==> src/rtl/blake2_ctrl_pkg.sv <==
// Shared types and sizing helpers for the BLAKE2 message controller.
package blake2_ctrl_pkg;

    localparam int BUS_WIDTH_DEF   = 32;
    localparam int BLOCK_WIDTH_DEF = 1024;
    localparam int DATA_LENGTH_DEF = 128;

    localparam int WORDS_PER_BLOCK = BLOCK_WIDTH_DEF / BUS_WIDTH_DEF;
    localparam int BYTES_PER_WORD  = BUS_WIDTH_DEF / 8;
    localparam int IDX_WIDTH       = $clog2(WORDS_PER_BLOCK);

    typedef enum logic [2:0] {
        IDLE,
        FILL,
        FULL,
        NEXT,
        FINAL,
        WAIT_DIGEST
    } state_t;

    function automatic int idx_width(input int words);
        return (words > 1) ? $clog2(words) : 1;
    endfunction

    function automatic int cnt_width(input int bytes);
        return $clog2(bytes + 1);
    endfunction

endpackage

==> src/rtl/blake2_keep_count.sv <==
// Byte-enable helper: number of enabled bytes and the matching bit mask.
module blake2_keep_count
    import blake2_ctrl_pkg::*;
#(
    parameter int BUS_WIDTH = BUS_WIDTH_DEF,
    localparam int BYTES = BUS_WIDTH / 8,
    localparam int CW = cnt_width(BYTES)
) (
    input  logic [BYTES-1:0]     keep,
    output logic [CW-1:0]        count,
    output logic [BUS_WIDTH-1:0] mask
);

    always_comb begin
        count = '0;
        mask  = '0;
        for (int i = 0; i < BYTES; i++) begin
            count = count + CW'(keep[i]);
            mask[i*8 +: 8] = {8{keep[i]}};
        end
    end

endmodule

==> src/rtl/blake2_msg_ctrl.sv <==
// Packs a byte stream into BLAKE2 message blocks and sequences init/next/final.
// The final command port is final_cmd because "final" is a reserved word.
module blake2_msg_ctrl
    import blake2_ctrl_pkg::*;
#(
    parameter int BUS_WIDTH   = BUS_WIDTH_DEF,
    parameter int BLOCK_WIDTH = BLOCK_WIDTH_DEF,
    parameter int DATA_LENGTH = DATA_LENGTH_DEF
) (
    input  logic                   clk,
    input  logic                   reset,
    input  logic [BUS_WIDTH-1:0]   din,
    input  logic [BUS_WIDTH/8-1:0] din_keep,
    input  logic                   valid_in,
    input  logic                   last_in,
    output logic                   ready_out,
    input  logic                   hash_ready,
    input  logic                   digest_valid,
    output logic                   init,
    output logic                   next,
    output logic                   final_cmd,
    output logic [BLOCK_WIDTH-1:0] block,
    output logic [DATA_LENGTH-1:0] data_length
);

    localparam int WORDS = BLOCK_WIDTH / BUS_WIDTH;
    localparam int BYTES = BUS_WIDTH / 8;
    localparam int IW    = idx_width(WORDS);
    localparam int CW    = cnt_width(BYTES);

    state_t               state;
    logic [IW-1:0]        idx;
    logic                 blank;
    logic [CW-1:0]        cnt;
    logic [BUS_WIDTH-1:0] mask;
    logic                 keep_zero;
    logic                 accept;
    logic                 cmd_ok;
    logic                 slot_last;

    blake2_keep_count #(
        .BUS_WIDTH (BUS_WIDTH)
    ) u_keep (
        .keep  (din_keep),
        .count (cnt),
        .mask  (mask)
    );

    assign keep_zero = (din_keep == '0);
    assign slot_last = (idx == IW'(WORDS - 1));

    // A zero-byte closing beat is taken in FULL so a full last block stays final.
    assign ready_out = (state == FILL) ||
                       (state == FULL && valid_in && last_in && keep_zero);
    assign accept    = valid_in && ready_out;

    // hash_ready is ignored during and one cycle after any command pulse.
    assign cmd_ok = hash_ready && !blank && !init && !next && !final_cmd;

    always_ff @(posedge clk or posedge reset) begin
        if (reset) begin
            state       <= IDLE;
            idx         <= '0;
            blank       <= 1'b0;
            init        <= 1'b0;
            next        <= 1'b0;
            final_cmd   <= 1'b0;
            block       <= '0;
            data_length <= '0;
        end else begin
            init      <= 1'b0;
            next      <= 1'b0;
            final_cmd <= 1'b0;
            blank     <= init || next || final_cmd;
            unique case (state)
                IDLE: begin
                    if (valid_in && cmd_ok) begin
                        init        <= 1'b1;
                        block       <= '0;
                        data_length <= '0;
                        idx         <= '0;
                        state       <= FILL;
                    end
                end
                FILL: begin
                    if (accept) begin
                        for (int k = 0; k < WORDS; k++) begin
                            if (idx == IW'(k)) begin
                                block[k*BUS_WIDTH +: BUS_WIDTH] <= din & mask;
                            end
                        end
                        data_length <= data_length + DATA_LENGTH'(cnt);
                        idx         <= slot_last ? '0 : idx + IW'(1);
                        if (last_in) begin
                            state <= FINAL;
                        end else if (slot_last) begin
                            state <= FULL;
                        end
                    end
                end
                FULL: begin
                    if (valid_in) begin
                        state <= accept ? FINAL : NEXT;
                    end
                end
                NEXT: begin
                    // Block is cleared only after the pulse cycle so the core sees it.
                    if (next) begin
                        block <= '0;
                        idx   <= '0;
                        state <= FILL;
                    end else if (cmd_ok) begin
                        next <= 1'b1;
                    end
                end
                FINAL: begin
                    if (cmd_ok) begin
                        final_cmd <= 1'b1;
                        state     <= WAIT_DIGEST;
                    end
                end
                WAIT_DIGEST: begin
                    if (digest_valid) begin
                        state <= IDLE;
                    end
                end
                default: state <= IDLE;
            endcase
        end
    end

endmodule

==> config.mk <==
export PLATFORM = ihp-sg13g2
export DESIGN_NAME = blake2_msg_ctrl
export DESIGN_NICKNAME = d
export VERILOG_FILES = /design/src/rtl/blake2_ctrl_pkg.sv /design/src/rtl/blake2_keep_count.sv /design/src/rtl/blake2_msg_ctrl.sv
export SDC_FILE = /design/constraint.sdc
export NUM_CORES = 2
export LEC_CHECK = 0
export ABC_CLOCK_PERIOD_IN_PS = 26500
export BUFFER_PORTS_ARGS = -buffer_cell sg13g2_buf_2
export CORE_MARGIN = 24
export CORE_UTILIZATION = 54
export CTS_BUF_LIST = sg13g2_buf_16
export DETAILED_ROUTE_END_ITERATION = 8
export GPL_ROUTABILITY_DRIVEN = 1
export GPL_TIMING_DRIVEN = 0
export PLACE_DENSITY = 0.82
export SLEW_MARGIN = 20
export SYNTH_ARGS = -nofsm -noshare
export SYNTH_HDL_FRONTEND = slang
export SYNTH_SLANG_ARGS = --single-unit
==> constraint.sdc <==
create_clock -name clk -period 26.5 [get_ports clk]
set_input_delay 3.975 -clock clk [delete_from_list [all_inputs] [get_ports clk]]
set_output_delay 3.975 -clock clk [all_outputs]
set_load 0.01 [all_outputs]
# After elaboration in Yosys (flattened, before gate mapping)
# Cells that the tools add are included.
dict set report word_totals {
  regBits 1164
  latchBits 0
  ram_bits 0
  romBits 0
  in_bits 42
  out_inout_bits 1156
  word_cells 236
  n_memories 0
}
dict set report op_classes {
  n_addsub 5
  n_mul 0
  div_mod_pow 0
  order_cmp 0
  eq_ne 75
  shift 0
  mux 60
  bitwise_logic 1
  n_reduce_logical 56
}
# cell n
set op_table {}
lappend op_table {{two-way mux 1024 bit} 3}
lappend op_table {{one-hot mux 1024 bit (3 select lines)} 1}
lappend op_table {{two-way mux 32 bit} 32}
lappend op_table {{two-way mux 128 bit} 2}
lappend op_table {{one-hot mux 128 bit (2 select lines)} 1}
lappend op_table {{AND reduction 5 bit} 32}
lappend op_table {{adder 128 x 3 -> 128 bit} 1}
lappend op_table {{== test 5 bit (second input constant)} 16}
lappend op_table {{!= test 2 x 1 -> 1 bit (second input constant)} 31}
lappend op_table {{== test 5 x 4 -> 1 bit (second input constant)} 8}
lappend op_table {{AND 32 bit} 1}
lappend op_table {{two-way mux 3 bit} 9}
lappend op_table {{== test 5 x 3 -> 1 bit (second input constant)} 4}
lappend op_table {{two-way mux 5 bit} 4}
lappend op_table {{one-hot mux 3 bit (6 select lines)} 1}
lappend op_table {{one-hot mux 5 bit (3 select lines)} 1}
lappend op_table {{!= test 2 bit (second input constant)} 7}
lappend op_table {{== test 5 x 2 -> 1 bit (second input constant)} 2}
lappend op_table {{logical AND 1 bit} 9}
lappend op_table {{AND reduction 7 bit} 1}
lappend op_table {{adder 3 x 1 -> 3 bit} 2}
lappend op_table {{== test 3 x 2 -> 1 bit (second input constant)} 2}
lappend op_table {{== test 3 bit (second input constant)} 2}
lappend op_table {{two-way mux 1 bit} 6}
lappend op_table {{14 further kinds} 19}

# Depth between registers and ports, before layout
dict set report logic_depth {
  ltp_word 9
  depth_mapped 13
  mapped_depth_nobuf 7
}

# Modules after synthesis
# Synthesis repeated with hierarchy kept, for this count alone.
dict set report hier_totals {
  cells_unflattened 4609
  area_unflattened_um2 87432.2
}
# mod instances cells_per_inst area_per_inst_um2
set modules_own_cells {}
lappend modules_own_cells {blake2_msg_ctrl 1 4568 87089.3}
lappend modules_own_cells {blake2_keep_count 1 41 342.9}

# Least setup slack after synthesis
# No wires, ideal clock.
dict set report synth_path {
  path_type {input to output}
  startpoint {input port din_keep[2]}
  endpoint {output port ready_out}
  arrival_time_ns 4.633
  required_time_ns 22.525
  slack_ns 17.892
  cell_stages 6
  cell_sequence {buf_1 -> nor2_1 -> and4_1 -> and2_1 -> nand2_1 -> a21oi_1}
}
dict set report synth_between {
  elab_chain_cells 3
}
# element line
set synth_rtl {}
lappend synth_rtl {{start: declaration} blake2_msg_ctrl.sv:13} ;# input logic [BUS_WIDTH/8-1:0] din_keep,
lappend synth_rtl {{logical NOT 4 bit} blake2_msg_ctrl.sv:49} ;# assign keep_zero = (din_keep == '0);
lappend synth_rtl {{logical AND 1 bit} blake2_msg_ctrl.sv:54} ;# (state == FULL && valid_in && last_in && keep_zero);
lappend synth_rtl {{logical OR 1 bit} blake2_msg_ctrl.sv:53} ;# assign ready_out = (state == FILL) ||
lappend synth_rtl {{end: declaration} blake2_msg_ctrl.sv:16} ;# output logic ready_out,
# Every way passes these cells.

# Final worst setup path
# Same ends and word-level chain as after synthesis.

==> metrics.md <==
| Metric | Value |
|---|---|
| Metal4 wire length | 19,800 µm |
| Crit path arrival time | 5.09 ns |
| Die Ht | 450 µm |
| Placer congestion estimate | 0.635 |
| Final Routed Wirelength | 288,000 µm |
| Sequential fraction of the synthesis area | 0.654 |
| Vias per cell | 7.06 |
| CP top delay family | buffers and inverters |
| Area of the multi-input gates | 26,200 µm² |
| Post-Syn Area | 87,200 µm² |
| Post-CTS setup buffers | 0 |
| Drt wl/cell | 50.4 µm |
| Cts repair resizes | 0 |
| Critical Path, Cell by Cell | buf_2 > buf_1 > buf_1 > nor2_1 > and4_1 > and2_1 > nand2_1 > a21oi_1 > buf_2 |
| Register area | 57,000 µm² |
| Gate count of the mapped netlist | 3,813 |
| Antenna violations before repair | 5 |
| Number of global-route vias before repair | 38,800 |
| Area grow syn2layout | 27.5% |
| DP Area | 102,000 µm² |
| GR Overflow Total | 0 |
| Worst Max-Slew Pin Slew | 0.438 ns |
| Crit share post-route | 0.342 |
| Crit Path Category | in2out |
| Critical Path Max Stage Delay | 0.19 ns |
| Slew HR | 0.825 |
| Net Count, Synth | 3,855 |
| Clk buf depth | 4 |
| Pins over their fanout limit | 1 |
| Critical Path RT | 22.52 ns |
| Fin. Hold Viols | 0 |
| Unique masters post-synth | 33 |
| CTS tree | done |
| DR DRC count | 0 |
| Hold buffers post-CTS | 0 |
| Worst reg2reg startpoint | state[0]$_DFFE_PP0P_ |
| Wire length of the first global-routing pass | 386,000 µm |
| Hold Worst Slack | 0.280 ns |
| Io pins | 1,198 |
| Worst setup SP type | input port |
| Endpoints failing setup | 0 |
| Fin area | 111,000 µm² |
| Slew Limit Fails | 0 |
| TritonCTS Buffers | 195 |
| Final core occ | 0.697 |
| #FFs+latches synth | 1,164 |
| Status | finished with violations |
| Clk slew on worst S/H paths | 0.02 ns |
| Critical path's slowest cell | and4_1 |
| Crit path max fanout | 8 |
| H-tree depth | 5 |
| Fmax | 0.110 GHz |
| Via count | 40,400 |
| Initial Utilization | 0.547 |
| Routed Antenna Nets | 0 |
| Core Rows | 105 |
| Final Skew | 0.0128 ns |
| Largest net degree at the start of global routing | 17 |
| Number of buffers added on ports | 1,193 |
| Failing checks | fanout limit |
| Max VDD drop | 3.70 mV |
| CTS root buf | buf_16 |
| Min-Delay Startpoint | block[538]$_DFFE_PP0P_ |
| Worst Setup SP | din_keep[2] |
| FILL cells | 6,355 |
| Max Cap Viol | 0 |
| GRT Util Overall | 0.176 |
| Die footprint | 202,000 µm² |
| Router iterations before antenna repair | 7 |
| Min cycle time layout | 9.07 ns |
| HP Class | reg2reg |
| Layout cell share with drive strength beyond 1 | 0.287 |
| Static leakage | 4020 nW |
| DR iter-0 viols | 4,164 |
| PwrDens | 62.0 nW/µm² |
| Critical Path End Type | primary output |
| WL Metal2 | 138,000 µm |
| Worst path bufs/invs | 4 |
| Core area | 159,000 µm² |
| Unrepaired setup endpoints after global routing | no |
| Hpwl dp | 227,000 µm |
| Clock latency on the worst-skew pair | 0.42 ns |
| # Taps | 0 |
| Mean Syn Cell Area | 22.9 µm² |
| Nets | 5,752 |
| Die Span X | 450 µm |
| Metal3 routed WL | 129,000 µm |
| Clk sink count | 1,164 |
| Ys Warns | 1 |
==> flip-flops by register name (all words and copies together) (netlist names) <==
name / count
idx: 5
blank: 1
final_cmd: 1
init: 1
data_length: 128
block: 1024
state: 3
next: 1
==> report_power, final <==
group	switching, mW	internal [mW]
Clock	0.567	1.15
Sequential	0.208	3.13
Combinational	1.07	0.762
Total	1.84	5.04
==> area by class of cell <==
class | count | share of cell area
plain buffers | 439 | 0.0335
flip-flops and latches | 1164 | 0.513
clock buffers | 209 | 0.0853
repair buffers | 1700 | 0.130
clock inverters | 1 | 0.0000979
diodes | 3 | 0.000147
inverters | 39 | 0.00193
multi-input cells | 2171 | 0.236
==> per-stage QoR <==
stage                     total power, mW  worst slack, ns  instances  TNS [ns]
after floorplan                      4.32             2.84       3813         0
after global placement               5.19            -4.53       5006  -4381.04
after detailed placement             5.12            17.52       5513         0
after CTS                            6.84            17.50       5723         0
after global routing                 7.05            17.41       5724         0
final                                6.89            17.43       5726         0
==> worst register-to-register path: stages, from the launching register on <==
cell and delay, ns:
dfrbpq_1 0.17, buf_2 0.07, buf_1 0.17, nand2b_1 0.08
buf_1 0.11, nor2_1 0.07, buf_2 0.11, and2_1 0.19
buf_1 0.20, buf_2 0.13, buf_1 0.15, and2_1 0.12
buf_1 0.22, buf_2 0.19, buf_1 0.26, mux2_1 0.17
==> synth_stat cells <==
library cell,n,area share
or3_1,36,0.0052
nand4_1,65,0.0081
a21o_1,8,0.0012
nor3_1,35,0.0036
nand2b_1,8,0.00083
a21oi_1,68,0.0071
o21ai_1,387,0.040
nand3b_1,2,0.00029
buf_1,209,0.017
inv_1,38,0.0024
and4_1,5,0.00083
xor2_1,45,0.0075
nand2_1,413,0.034
nor4_2,8,0.0020
nor4_1,23,0.0029
buf_4,12,0.0020
nor3_2,1,0.00019
a221oi_1,2,0.00033
and3_2,1,0.00015
a21oi_2,1,0.00017
and3_1,7,0.0010
nor2_1,143,0.012
or2_1,4,0.00042
mux2_1,744,0.15
nor2b_1,36,0.0037
xnor2_1,4,0.00067
nand3_1,56,0.0058
buf_2,214,0.022
a22oi_1,7,0.00087
inv_2,1,0.000083
dfrbpq_1,1164,0.65
buf_8,4,0.0011
and2_1,62,0.0065
==> worst paths after layout <==
check | endpoint | slack [ns] | cells after the start
max reg2reg | block[80]$_DFFE_PP0P_ | 23.96 | 15
min reg2reg | block[538]$_DFFE_PP0P_ | 0.28 | 2
max in group asynchronous | block[481]$_DFFE_PP0P_ | 20.94 | 8
min in group asynchronous | block[858]$_DFFE_PP0P_ | 4.40 | 4
max | ready_out | 17.43 | 9
min | block[538]$_DFFE_PP0P_ | 0.28 | 2
==> cells in the final DEF (no fill, tap or decap), types with 12 or more instances in the layout <==
cell,instances
or3_1,36
buf_4,12
nand3_1,56
buf_1,716
xor2_1,45
and2_1,62
nor4_1,23
buf_16,209
nor2b_1,36
nor3_1,35
a21oi_1,68
mux2_1,744
o21ai_1,387
buf_2,1407
nand4_1,65
inv_1,38
dfrbpq_1,1164
nand2_1,413
nor2_1,143
==> routing by layer <==
layer / vias up / track usage / share of wire
Metal3: 2220 / 0.281 / 0.45
Metal5: - / 0.00196 / 0.0048
Metal2: 20400 / 0.418 / 0.48
Metal4: 77 / 0.0168 / 0.068
Metal1: 17700 / - / -
==> cells by family after synthesis <==
group | synth area share
buffers and inverters | 0.0452
muxes | 0.155
AOI/OAI and AO/OA | 0.0499
and+or+nand+nor | 0.0879
xor gates and xnor gates | 0.00816
DFF | 0.654
Power figures use the tool's default switching activity.
